$ cat config.mk
export PLATFORM = ihp-sg13g2
export DESIGN_NAME = wb_arbiter
export DESIGN_NICKNAME = d
export VERILOG_FILES = /design/src/rtl/wb_arbiter.sv
export SDC_FILE = /design/constraint.sdc
export NUM_CORES = 1
export LEC_CHECK = 0
export ABC_AREA = 1
export ABC_CLOCK_PERIOD_IN_PS = 1700
export BUFFER_PORTS_ARGS = -buffer_cell sg13g2_buf_4
export CORE_MARGIN = 25
export CORE_UTILIZATION = 35
export DETAILED_ROUTE_END_ITERATION = 16
export PLACE_DENSITY = 0.61
export RECOVER_POWER = 100
export SLEW_MARGIN = 20
export SYNTH_ARGS = -nofsm -noshare
export SYNTH_HDL_FRONTEND = slang
export SYNTH_SLANG_ARGS = --single-unit
$ cat constraint.sdc
create_clock -name clk -period 1.7 [get_ports clk]
set_input_delay 0.34 -clock clk [delete_from_list [all_inputs] [get_ports clk]]
set_output_delay 0.34 -clock clk [all_outputs]
set_load 0.02 [all_outputs]
$ cat src/rtl/wb_arbiter.sv
// -----------------------------------------------------------------------------
// wb_arbiter
//   Arbitrates the single register-file write port between the ALU result
//   path and the load (mem) result path. Load results normally win a
//   collision. A small counter tracks how many cycles in a row the ALU lost
//   while offering a result. Once that count reaches STARVE_LIMIT, the next
//   collision goes to the ALU instead.
//   Accepted results reach the register file one cycle later. Writes to x0
//   are accepted but dropped. A statistics counter counts the writes that
//   are actually performed.
//
// Parameters
//   STARVE_LIMIT  consecutive ALU losses before the ALU is forced a grant (1..15)
//   CNT_W         width of the writeback statistics counter
//
// Ports
//   clk, reset                     clock, synchronous active-high reset
//   alu_valid_i/rd_i/data_i        ALU result offer
//   alu_ready_o                    ALU offer accepted this cycle (combinational)
//   mem_valid_i/rd_i/data_i        load result offer
//   mem_ready_o                    load offer accepted this cycle (combinational)
//   rf_stall_i                     register-file write port unavailable
//   rf_we_o/rf_waddr_o/rf_wdata_o  registered register-file write
//   wb_count_o                     registered count of performed writes
// -----------------------------------------------------------------------------
module wb_arbiter #(
    parameter int STARVE_LIMIT = 3,
    parameter int CNT_W        = 16
) (
    input  logic             clk,
    input  logic             reset,
    input  logic             alu_valid_i,
    input  logic [4:0]       alu_rd_i,
    input  logic [31:0]      alu_data_i,
    output logic             alu_ready_o,
    input  logic             mem_valid_i,
    input  logic [4:0]       mem_rd_i,
    input  logic [31:0]      mem_data_i,
    output logic             mem_ready_o,
    input  logic             rf_stall_i,
    output logic             rf_we_o,
    output logic [4:0]       rf_waddr_o,
    output logic [31:0]      rf_wdata_o,
    output logic [CNT_W-1:0] wb_count_o
);

    localparam logic [3:0] LIMIT = 4'(STARVE_LIMIT);

    logic [3:0]       starve_q, starve_d;
    logic             rf_we_q, rf_we_d;
    logic [4:0]       rf_waddr_q, rf_waddr_d;
    logic [31:0]      rf_wdata_q, rf_wdata_d;
    logic [CNT_W-1:0] wb_count_q, wb_count_d;

    logic             alu_starved;
    logic             grant_mem;
    logic             grant_alu;
    logic [4:0]       xfer_rd;
    logic [31:0]      xfer_data;
    logic             wr_en;

    // The ALU is owed a grant only if it is actually offering a result. An
    // idle ALU never blocks the load path.
    assign alu_starved = alu_valid_i && (starve_q == LIMIT);
    assign grant_mem   = mem_valid_i && !rf_stall_i && !reset && !alu_starved;
    assign grant_alu   = alu_valid_i && !rf_stall_i && !reset && !grant_mem;

    assign mem_ready_o = grant_mem;
    assign alu_ready_o = grant_alu;

    // The grants are one-hot, so a simple mux selects the winning payload.
    assign xfer_rd   = grant_mem ? mem_rd_i   : alu_rd_i;
    assign xfer_data = grant_mem ? mem_data_i : alu_data_i;
    assign wr_en     = (grant_mem || grant_alu) && (xfer_rd != 5'd0);

    // Starvation counter. It restarts whenever the ALU either wins or stops
    // offering a result. A stalled cycle is not counted as a loss, so the
    // counter freezes while the write port is stalled.
    always_comb begin
        starve_d = starve_q;
        if (!alu_valid_i || grant_alu) begin
            starve_d = 4'd0;
        end else if (!rf_stall_i) begin
            starve_d = (starve_q == LIMIT) ? starve_q : starve_q + 4'd1;
        end
    end

    // Address and data change only on a real write. Idle cycles, stalls and
    // x0 writes leave the last written values visible.
    always_comb begin
        rf_we_d    = wr_en;
        rf_waddr_d = wr_en ? xfer_rd   : rf_waddr_q;
        rf_wdata_d = wr_en ? xfer_data : rf_wdata_q;
        wb_count_d = wr_en ? wb_count_q + {{(CNT_W-1){1'b0}}, 1'b1} : wb_count_q;
    end

    always_ff @(posedge clk) begin
        if (reset) begin
            starve_q   <= 4'd0;
            rf_we_q    <= 1'b0;
            rf_waddr_q <= 5'd0;
            rf_wdata_q <= 32'd0;
            wb_count_q <= '0;
        end else begin
            starve_q   <= starve_d;
            rf_we_q    <= rf_we_d;
            rf_waddr_q <= rf_waddr_d;
            rf_wdata_q <= rf_wdata_d;
            wb_count_q <= wb_count_d;
        end
    end

    assign rf_we_o    = rf_we_q;
    assign rf_waddr_o = rf_waddr_q;
    assign rf_wdata_o = rf_wdata_q;
    assign wb_count_o = wb_count_q;

endmodule

**Word-level counts from Yosys, hierarchy flattened**

Index checks and enable logic that the tools add are counted.

- Flip-flop bits (word level): 58
- Input bits: 79
- Output and inout port bits: 56
- Logic and storage cells: 30

- Add/subtract/negate cells: 2
- Equal/unequal tests: 1
- Multiplexer cells: 2
- Bitwise gates (word level): 2
- Reductions and logical operators: 18

Operators with widths:

| cell | count |
|---|---|
| 32-bit 2-to-1 mux | 1 |
| 16-bit by 1-bit adder with 16-bit output (second input constant) | 1 |
| 1-bit logical AND | 8 |
| 1-bit logical NOT | 5 |
| 5-bit 2-to-1 mux | 1 |
| 5-bit nonzero test | 1 |
| 4-bit by 1-bit adder with 4-bit output (second input constant) | 1 |
| 4-bit by 2-bit == test with 1-bit output (second input constant) | 1 |
| 1-bit logical OR | 2 |
| 1-bit NOT | 2 |
| 2-bit AND reduction | 1 |
| 2-bit OR reduction | 1 |

**Depth between registers and ports, before layout**

Gate-level depths: netlist (run 1).

- Depth in word-level cells: 8
- Gate-level depth with buffers: 15
- Gate-level depth less buffers: 13

**Worst setup path before layout (run 1)**

Ideal clock, no wire load.

- Kind: input to register
- Start point: input reset
- End point: register rf_waddr_q[2] (netlist: rf_waddr_o[2])
- Library setup time: 0.124 ns
- Data arrival time: 1.391 ns
- Data required time: 1.576 ns
- Path slack: 0.185 ns
- Stages: 14
- Path buffers: 3
- Cell sequence: buf_4 nor3_2 nand2_2 nand2_1 nand2_1 nor2_1 nor2b_2 nor2_2 buf_8 inv_8 buf_8 nor2_1 a21oi_1 nor2_1

- Word-level cells in the longest chain between the ends: 7
- Elaborated cells between the ends (all ways): 10
- Those cells by class: mux: 1; reduce/logical: 9

Ends and longest elaborated chain:

| what | line | source |
|---|---|---|
| start, declared | 31 | `input logic reset,` |
| parallel branches: the longest is 7 deep, another holds 5-bit 2-to-1 mux | n/a |  |
| end signal, assigned | 107 | `rf_waddr_q <= rf_waddr_d;` |
| end, declared | 51 | `logic [4:0] rf_waddr_q, rf_waddr_d;` |

Parallel ways; which one is timed is not known.
A chain may end at the register's enable or synchronous reset.

**Final worst setup path (run 1)**

- Start point: register starve_q[0]
- End point: output alu_ready_o

- Word-level cells in the longest chain between the ends: 6

Ends and longest elaborated chain:

| what | line | source |
|---|---|---|
| start, declared | 49 | `logic [3:0] starve_q, starve_d;` |
| start signal, assigned | 105 | `starve_q <= starve_d;` |
| 4-bit by 2-bit == test with 1-bit output | 64 | `assign alu_starved = alu_valid_i && (starve_q == LIMIT);` |
| 1-bit logical AND | 64 |  |
| 1-bit logical NOT | 65 | `assign grant_mem = mem_valid_i && !rf_stall_i && !reset && !alu_starved;` |
| 1-bit logical AND | 65 |  |
| 1-bit logical NOT | 66 | `assign grant_alu = alu_valid_i && !rf_stall_i && !reset && !grant_mem;` |
| 1-bit logical AND | 66 |  |
| end, declared | 35 | `output logic alu_ready_o,` |

Every way passes these cells.

==> flow_summary_export.csv, run 1 <==
group,metric,value,unit
layout,regArea,2840,um2
sta,setup_violations,0,
yosys,synth.area.top_cells,"dfrbpq_1 52%, a21oi_1 13%, nor2b_1 6.2%",
flow_run,max-cap-violations,0,
die,fp.dieW,175,um
setup_path,critPathMaxFanout,6,
global_route,antenna_found_initial,0,
detailed_routing,via_count,2916,
sta,slew_headroom,0.907,
pwr,clockPowerShare,0.325,
layout,num-fill-cells,895,
sta,skew,7.39,ps
setup_path,r2r_start,"starve_q[0]$_SDFFE_PP0P_",
sta,fanout_violations,1,
global_route,grt_overflow_total,0,
setup_path,end_kind,"output pin",
clocking,ctsHoldBuffers,0,
setup_path,ff2ff_path_depth,13,
layout,drive_gt1_frac,0.204,
yosys,syn_inst,352,
min_path,hp-start,"alu_data_i[19]",
yosys,syn_avg_cell_area,15.5,um2
sta,hold_ws,217,ps
layout,n_antenna_cell,0,
detailed_routing,wire_per_inst,24.4,um
setup_path,arrival,1190,ps
setup_path,startpoint_type,"flop",
placement,portBuffers,134,
global_route,grt_pass1_wl,21700,um
pwr,power,3.46,mW
outcome,violations,"fanout limit",
clocking,clock-sinks,58,
pwr,power_density,434,nW/um2
detailed_routing,final_antenna_net_count,0,
pwr,cell_internal_pwr,2.83,mW
sta,max_freq,0.652,GHz
min_path,min_path_type,"in2reg",
setup_path,worst-setup-path-type,"reg2out",
yosys,syn-cell-area,5440,um2
pwr,combPwrFrac,0.109,
layout,multiInputGateArea,2210,um2
sta,period_needed,1530,ps
min_path,min_delay_path_depth,3,
clocking,clk_pin_slew,30,ps
pwr,pwr-share-seq,0.566,
clocking,cts_buffers,17,
pwr,netSwitchingPower,0.624,mW
detailed_routing,postRouteWirelength,14300,um
yosys,synth_top_area_cell,"dfrbpq_1",
placement,hpwl,12100,um
outcome,status,"finished with violations",
die,n_tap_cell,0,
global_route,grt_usage,0.0645,
die,rows,32,
clocking,cts_max_level,4,
clocking,clk_latency,330,ps
setup_path,worst_ep_required_time,1360,ps
sta,tightestPinTransition,234,ps
layout,postLayoutCoreUtil,0.532,
clocking,tritoncts,"built",
placement,place.gp.congestion,0.565,
yosys,synth_seq_cells,58,
global_route,grt_max_degree,17,
yosys,synth_top_cell_area_share,0.522,
yosys,synth-seq-area-share,0.522,
detailed_routing,drc_errors,0,
detailed_routing,drt_iter0_drc,93,
die,dieArea,30500,um2
pwr,irDropWorstVdd,0.00755,V
pwr,leakagePower,481,nW
die,die_h,175,um
sta,final-hold-violation-count,0,
clocking,clock-root-buffer,"buf_4",
setup_path,reg2reg_setup_slack,180,ps
detailed_routing,routed_via_density,4.96,
yosys,yosys_warnings,1,
die,io_pins,135,
min_path,holdPathEnd,"rf_wdata_o[19]$_SDFFE_PP0P_",
die,core,15000,um2
clocking,cts_buffer_depth,2,
die,start_util,0.363,
sta,slew_violations,0,
global_route,grt_pass1_vias,3173,
yosys,yosysUniqueCellTypes,24,
pwr,swShare,0.181,
layout,fin_nets,663,
setup_path,r2r-end,"rf_wdata_o[14]$_SDFFE_PP0P_",
layout,syn_to_final_growth,46.5,%
detailed_routing,drtPass1Iterations,4,
sta,fin_crit_sh,0.902,
layout make-up:
class	count	area share
Sequential cell	58	0.357
Multi-Input combinational cell	245	0.277
Timing Repair Buffer	178	0.241
Tie cell	58	0.0528
Clock buffer	17	0.0492
Inverter	26	0.0194
Clock inverter	6	0.00410
metal layers:
metal / GRT usage / wire (um) / vias up
Metal1: - / - / 1641
Metal2: 0.156 / 7680 / 1245
Metal3: 0.107 / 6590 / 28
Metal4: 0 / 73 / 2
Metal5: 0 / 1 / -
power groups by stage:
stage | clock (mW) | combinational, mW | sequential (mW)
floorplan | 0 | 0.153 | 2.01
global placement | 0 | 0.415 | 1.98
detailed placement | 0 | 0.419 | 1.98
CTS | 1.15 | 0.421 | 1.96
global route | 1.22 | 0.416 | 1.96
finish | 1.13 | 0.376 | 1.96
logic make-up (layout without fill, tap and decap cells):
kind of cell | Yosys count | count (layout) | share of synthesized area
compound gates | 112 | 112 | 0.187
xor+xnor | 2 | 2 | 0.00534
buf+inv | 48 | 227 | 0.0714
flops | 58 | 58 | 0.522
other cells | 1 | 58 | 0.00133
simple gates | 131 | 131 | 0.213
worst max-delay path, stage by stage (launching register included):
cell,delay [ps]
dfrbpq_1,190
inv_1,40
nor2_1,80
nand3_1,130
nand2_2,90
buf_4,120
and3_1,110
buf_4,100
flip-flops by register name, summed over array words and instances (netlist names):
register	flops
rf_wdata_o	32
wb_count_o	16
rf_we_o	1
rf_waddr_o	5
starve_q	4
synth_stat cells:
master / number
nand2_2: 2
buf_1: 12
nor2b_1: 37
xnor2_1: 1
and3_1: 3
nand4_1: 1
inv_8: 1
buf_8: 2
buf_2: 3
xor2_1: 1
dfrbpq_1: 58
inv_1: 25
nor2_1: 27
nor3_1: 17
nor2b_2: 1
a21oi_1: 76
nand2b_1: 3
nor2_2: 2
nor3_2: 4
nand2_1: 19
buf_4: 5
tiehi: 1
nand3_1: 15
o21ai_1: 36
what timing repair did:
action	in CTS	in global routing
gates resized for setup	0	8
setup endpoints to repair	0	8
setup buffers	0	2
worst max path at each step:
| stage | start | depth (start not counted) | endpoint |
|---|---|---|---|
| after CTS | starve_q[1]$_SDFFE_PP0P_ | 7 | alu_ready_o |
| after global routing | starve_q[0]$_SDFFE_PP0P_ | 15 | wb_count_o[5]$_SDFFE_PP0P_ |
| after global placement | mem_valid_i | 15 | wb_count_o[7]$_SDFFE_PP0P_ |
| after detailed placement | mem_valid_i | 15 | wb_count_o[7]$_SDFFE_PP0P_ |
| final | starve_q[0]$_SDFFE_PP0P_ | 7 | alu_ready_o |
| after floorplan | reset | 14 | rf_waddr_o[2]$_SDFFE_PP0P_ |
metrics by stage:
| step | setup slack, ps | cell area (um2) | std cells | setup TNS [ps] |
|---|---|---|---|---|
| after CTS | 89.9 | 8330 | 586 | 0 |
| after global routing | -9.67 | 7970 | 588 | -9.67 |
| final | 166 | 7970 | 588 | 0 |
| after global placement | 38.9 | 7910 | 563 | 0 |
| after detailed placement | -0.215 | 7910 | 563 | -0.215 |
| after floorplan | 185 | 5850 | 409 | 0 |
placed cells by master, fill, tap and decap left out, types with 3 or more instances in the layout:
master / count
a21oi_1: 76
and3_1: 3
buf_1: 87
buf_2: 8
buf_4: 83
buf_8: 17
dfrbpq_1: 58
inv_1: 31
nand2_1: 18
nand2_2: 3
nand2b_1: 3
nand3_1: 15
nor2_1: 26
nor2_2: 3
nor2b_1: 37
nor3_1: 17
nor3_2: 4
o21ai_1: 36
tiehi: 58
No activity file was read; power rests on OpenSTA's default activity.
==> run 2, diff against run 1 <==
- CORE_ASPECT_RATIO: unset -> 0.9
==> run 2 against run 1 <==
First-iteration DRC count down 12%. Wire length fell by 1.2%. The flow still finishes with violations (fanout limit). Final area down 0.32%.
==> flow_summary_export.csv, run 2 (synthesis gave the netlist of run 1 again) <==
group,metric,value,unit
detailed_routing,wire_per_inst,24.1,um
pwr,combPwrFrac,0.109,
setup_path,end_kind,"output pin",
pwr,swShare,0.179,
setup_path,critPathMaxFanout,8,
die,core,14800,um2
layout,fin_nets,663,
setup_path,arrival,1230,ps
detailed_routing,routed_via_density,5.00,
sta,tightestPinTransition,207,ps
clocking,clk_latency,330,ps
sta,skew,5.61,ps
detailed_routing,via_count,2940,
sta,rsz0062_at_grt,"no",
global_route,grt_pass1_vias,3104,
pwr,netSwitchingPower,0.619,mW
setup_path,startpoint_type,"flop",
sta,fin_crit_sh,0.926,
placement,portBuffers,134,
sta,period_needed,1570,ps
clocking,clk_pin_slew,30,ps
pwr,power,3.45,mW
sta,hold_ws,220,ps
layout,n_antenna_cell,0,
layout,drive_gt1_frac,0.194,
pwr,leakagePower,468,nW
placement,hpwl,12300,um
clocking,cts_max_level,4,
setup_path,worst_ep_required_time,1360,ps
detailed_routing,postRouteWirelength,14200,um
outcome,violations,"fanout limit",
min_path,min_path_type,"in2reg",
clocking,clock-sinks,58,
setup_path,worst-setup-path-type,"reg2out",
sta,setup_violations,0,
outcome,status,"finished with violations",
sta,slew_violations,0,
detailed_routing,final_antenna_net_count,0,
die,start_util,0.367,
detailed_routing,drc_errors,0,
global_route,grt_usage,0.0640,
layout,largest_register_ffs,32,
die,n_tap_cell,0,
flow_run,max-cap-violations,0,
detailed_routing,drt_iter0_drc,82,
pwr,irDropWorstVdd,0.00614,V
clocking,cts_buffer_depth,2,
layout,syn_to_final_growth,46.0,%
die,die_h,168,um
placement,place.gp.congestion,0.548,
detailed_routing,drtPass1Iterations,4,
die,rows,30,
layout,final_common_cell,"buf_1",
global_route,grt_overflow_total,0,
global_route,grt_pass1_wl,21600,um
sta,final-hold-violation-count,0,
sta,fanout_violations,1,
die,io_pins,135,
pwr,clockPowerShare,0.324,
die,dieArea,30500,um2
pwr,cell_internal_pwr,2.83,mW
sta,max_freq,0.635,GHz
sta,slew_headroom,0.917,
pwr,power_density,434,nW/um2
clocking,tritoncts,"built",
global_route,antenna_found_initial,0,
die,fp.dieW,181,um
global_route,grt_max_degree,17,
clocking,cts_buffers,17,
clocking,ctsHoldBuffers,0,
layout,layout_common_cells,"91 x buf_1, 81 x buf_4, 76 x a21oi_1",
pwr,pwr-share-seq,0.567,
clocking,clock-root-buffer,"buf_4",
[run 2: layout make-up]
cell class,instances,area (um2)
fill,889,6860
sequential,58,2840
multi-input combinational,245,2200
timing repair buffer,178,1900
tie,58,421
clock buffer,17,392
inverter,26,154
clock inverter,6,32.7
[run 2: power by group through the flow]
stage / logic [mW] / clock network (mW) / registers (mW)
4_1_cts: 0.426 / 1.15 / 1.96
3_3_place_gp: 0.421 / 0 / 1.98
3_5_place_dp: 0.425 / 0 / 1.98
2_1_floorplan: 0.153 / 0 / 2.01
5_1_grt: 0.416 / 1.22 / 1.96
6_report: 0.375 / 1.12 / 1.96
[run 2: stage by stage]
stage / instance area (um2) / TNS [ps] / std cells / setup WS, ps / utilization
2_1_floorplan: 5850 / 0 / 409 / 185 / -
3_3_place_gp: 7910 / 0 / 561 / 35.6 / 0.534
3_5_place_dp: 7910 / -22.4 / 561 / -22.4 / 0.534
4_1_cts: 8330 / 0 / 584 / 30.3 / 0.563
5_1_grt: 7940 / 0 / 588 / 5.72 / 0.537
6_report: 7940 / 0 / 588 / 126 / 0.537
[run 2: worst max-delay path, stage by stage (launching register included)]
cell and delay [ps]:
dfrbpq_1 200, inv_1 40, nor2_1 80, nand3_1 120, nand2_2 90, buf_4 140, and3_1 120, buf_1 120
[run 2: routing by layer]
metal | vias to the layer above | part of all wire | track usage | wire [um]
Metal4 | 3 | 0.0020 | 0 | 28
Metal3 | 15 | 0.43 | 0.0998 | 6140
Metal1 | 1641 | - | - | -
Metal2 | 1281 | 0.56 | 0.164 | 8000
Metal5 | - | 0.00049 | 0 | 7
[run 2: timing repair]
action | in CTS | in global routing
setup buffers | 0 | 4
resized for setup | 0 | 3
setup endpoints to repair | 0 | 12
[run 2: worst paths after layout]
check / from / end / slack [ps] / cells past startpoint
hold reg to reg: rf_waddr_o[3]$_SDFFE_PP0P_ / rf_waddr_o[3]$_SDFFE_PP0P_ / 280 / 2
hold / removal: alu_data_i[25] / rf_wdata_o[25]$_SDFFE_PP0P_ / 220 / 3
setup / recovery: starve_q[0]$_SDFFE_PP0P_ / alu_ready_o / 130 / 7
setup reg to reg: starve_q[0]$_SDFFE_PP0P_ / rf_wdata_o[17]$_SDFFE_PP0P_ / 180 / 13
==> run 3, diff against run 2 <==
- ABC_AREA: 1 -> unset
- ABC_CLOCK_PERIOD_IN_PS: 1700 -> unset
- PLACE_DENSITY: 0.61 -> 0.59
==> run 3 against run 2 <==
The flow still finishes with violations (fanout limit). Die area grew 12%. Critical path depth shrank 2. Synthesized area grew 17%. Synthesized cell count grew 15%. Final cell count is 8.3% higher. Register-to-register slack about the same. Sequential cell count unchanged. First-iteration DRC count rose to 2.8 times the previous value. Sequential power about the same.
==> flow_summary_export.csv, run 3 <==
group,metric,value,unit
global_route,grt_pass1_wl,26600,um
clocking,clk_pin_slew,30,ps
setup_path,crit_chain,"and2_1 > and3_2 > nor2_1 > nor3_1 > buf_1",
sta,slew_violations,0,
yosys,syn_inst,405,
detailed_routing,wire_per_inst,27.3,um
clocking,clk_latency,300,ps
pwr,power_density,466,nW/um2
die,rows,33,
setup_path,reg2reg_setup_slack,190,ps
sta,final-hold-violation-count,0,
layout,final_common_cell,"buf_1",
yosys,synth_common_cells,"58 x dfrbpq_1, 47 x nand3_1, 45 x a21oi_1",
yosys,synthFlopType,"dfrbpq_1",
yosys,yosys_warnings,1,
detailed_routing,drtPass1Iterations,4,
setup_path,cp_slowest_stage_delay,200,ps
yosys,synth-seq-area-share,0.446,
pwr,power,4.25,mW
setup_path,worst-setup-path-type,"reg2out",
setup_path,critPathSlowestCell,"dfrbpq_1",
sta,fanout_violations,1,
clocking,clock-root-buffer,"buf_8",
setup_path,startpoint,"starve_q[0]$_SDFFE_PP0P_",
flow_run,max-cap-violations,0,
sta,tightestPinTransition,324,ps
layout,fin_nets,712,
clocking,cts_buffers,17,
yosys,syn_avg_cell_area,15.7,um2
sta,fin_crit_sh,0.901,
die,die_h,178,um
min_path,min_delay_path_depth,2,
layout,num-fill-cells,1078,
setup_path,r2r_start,"starve_q[0]$_SDFFE_PP0P_",
placement,portBuffers,134,
detailed_routing,via_count,3625,
clocking,cts_buffer_depth,2,
yosys,synth_top_cell_area_share,0.446,
yosys,yosysUniqueCellTypes,29,
layout,largest_register_ffs,32,
sta,rsz0062_at_grt,"no",
detailed_routing,drt_iter0_drc,232,
die,io_pins,135,
detailed_routing,drc_errors,0,
outcome,status,"finished with violations",
pwr,leakagePower,580,nW
sta,finalSetupTns,0,ps
sta,period_needed,1530,ps
setup_path,ff2ff_path_depth,7,
global_route,grt_usage,0.0698,
yosys,synth_top_area_cell,"dfrbpq_1",
setup_path,end_kind,"output pin",
min_path,hp-start,"reset",
outcome,violations,"fanout limit",
clocking,clock-sinks,58,
yosys,synth.area.top_cells,"dfrbpq_1 45%, and4_1 8.4%, nand3_1 6.7%",
detailed_routing,routed_via_density,5.69,
die,start_util,0.361,
sta,slew_headroom,0.871,
die,fp.dieW,192,um
setup_path,arrival,1190,ps
die,dieArea,34200,um2
placement,place.gp.congestion,0.551,
sta,setup_violations,0,
min_path,min_path_type,"in2reg",
sta,max_freq,0.653,GHz
layout,drive_gt1_frac,0.159,
sta,setup_slack,169,ps
setup_path,worst_ep_required_time,1360,ps
die,core,17700,um2
clocking,tritoncts,"built",
placement,hpwl,14400,um
placement,dp_slack,148,ps
clocking,ctsHoldBuffers,0,
yosys,synth_seq_cells,58,
global_route,grt_overflow_total,0,
layout,layout_common_cells,"116 x buf_1, 78 x buf_4, 58 x dfrbpq_1, 58 x tiehi",
sta,skew,10.9,ps
global_route,grt_pass1_vias,3846,
setup_path,r2r-end,"rf_wdata_o[3]$_SDFFE_PP0P_",
global_route,grt_max_degree,17,
detailed_routing,postRouteWirelength,17400,um
detailed_routing,final_antenna_net_count,0,
layout,multiInputGateArea,3000,um2
setup_path,startpoint_type,"flop",
sta,hold_ws,214,ps
pwr,irDropWorstVdd,0.00448,V
min_path,holdPathEnd,"rf_waddr_o[0]$_SDFFE_PP0P_",
yosys,syn-cell-area,6380,um2
die,n_tap_cell,0,
placement,place_area,8750,um2
global_route,antenna_found_initial,0,
setup_path,critPathMaxFanout,6,
yosys,synth_most_common_cell,"dfrbpq_1",
layout,n_antenna_cell,0,
layout,syn_to_final_growth,42.9,%
clocking,cts_max_level,4,
layout,regArea,2840,um2
layout,postLayoutCellArea,9120,um2
run 3: cell types whose count changed in the layout (fill, tap and decap cells not counted), moves of 5 or more:
cell,delta
mux2_1,+14
nor3_1,+24
nand4_1,+6
inv_1,-14
nand3_1,+32
o21ai_1,+6
a21oi_1,-29
a21o_1,+5
buf_1,+25
nor2b_1,-31
buf_16,+16
nand2_1,-19
buf_8,-15
and4_1,+37
run 3: timing repair:
action,4_1_cts,5_1_grt
resized for setup,0,1
endpoints found under the setup margin,0,1
setup buffers,0,2
run 3: kinds of logic after synthesis:
| kind of cell | share of synthesized area |
|---|---|
| AO/OA/AOI/OAI | 0.140 |
| AND/OR/NAND/NOR | 0.292 |
| other | 0.00114 |
| multiplexers | 0.0398 |
| flip-flops | 0.446 |
| buffers and inverters | 0.0814 |
run 3: area by class of cell:
type	instances	area share
Sequential cell	58	0.312
Tie cell	58	0.0462
Timing Repair Buffer	197	0.221
Clock buffer	17	0.0822
Clock inverter	6	0.00358
Multi-Input combinational cell	290	0.329
Inverter	11	0.00657
run 3: worst max-delay path, delay by kind of cell, from the launching register on:
| family | cells | cell delay [ps] |
|---|---|---|
| and+or+nand+nor | 4 | 540 |
| DFF | 1 | 200 |
| buffers and inverters | 1 | 160 |
run 3: worst max path at each step:
stage          slack [ps]  cells past startpoint                           to
2_1_floorplan         210                      6                  alu_ready_o
3_3_place_gp          180                      8   rf_wdata_o[0]$_SDFFE_PP0P_
3_5_place_dp          150                      8  rf_wdata_o[25]$_SDFFE_PP0P_
4_1_cts                40                      5                  alu_ready_o
5_1_grt                40                      7   rf_wdata_o[3]$_SDFFE_PP0P_
6_report              170                      5                  alu_ready_o
run 3: through the flow:
stage                      util  instances
after CTS                 0.539        635
after floorplan               -        462
after global routing      0.516        637
after global placement    0.495        612
final                     0.516        637
after detailed placement  0.495        612
run 3: power breakdown:
group | switching [mW] | total, mW | internal, mW
Sequential | 0.0198 | 1.94 | 1.92
Clock | 0.536 | 1.95 | 1.42
Combinational | 0.187 | 0.356 | 0.168
Total | 0.743 | 4.25 | 3.50
run 3: metal layers:
metal	global-route usage	routed length, um
Metal2	0.182	9710
Metal4	0	254
Metal3	0.106	7390
Metal5	0	0
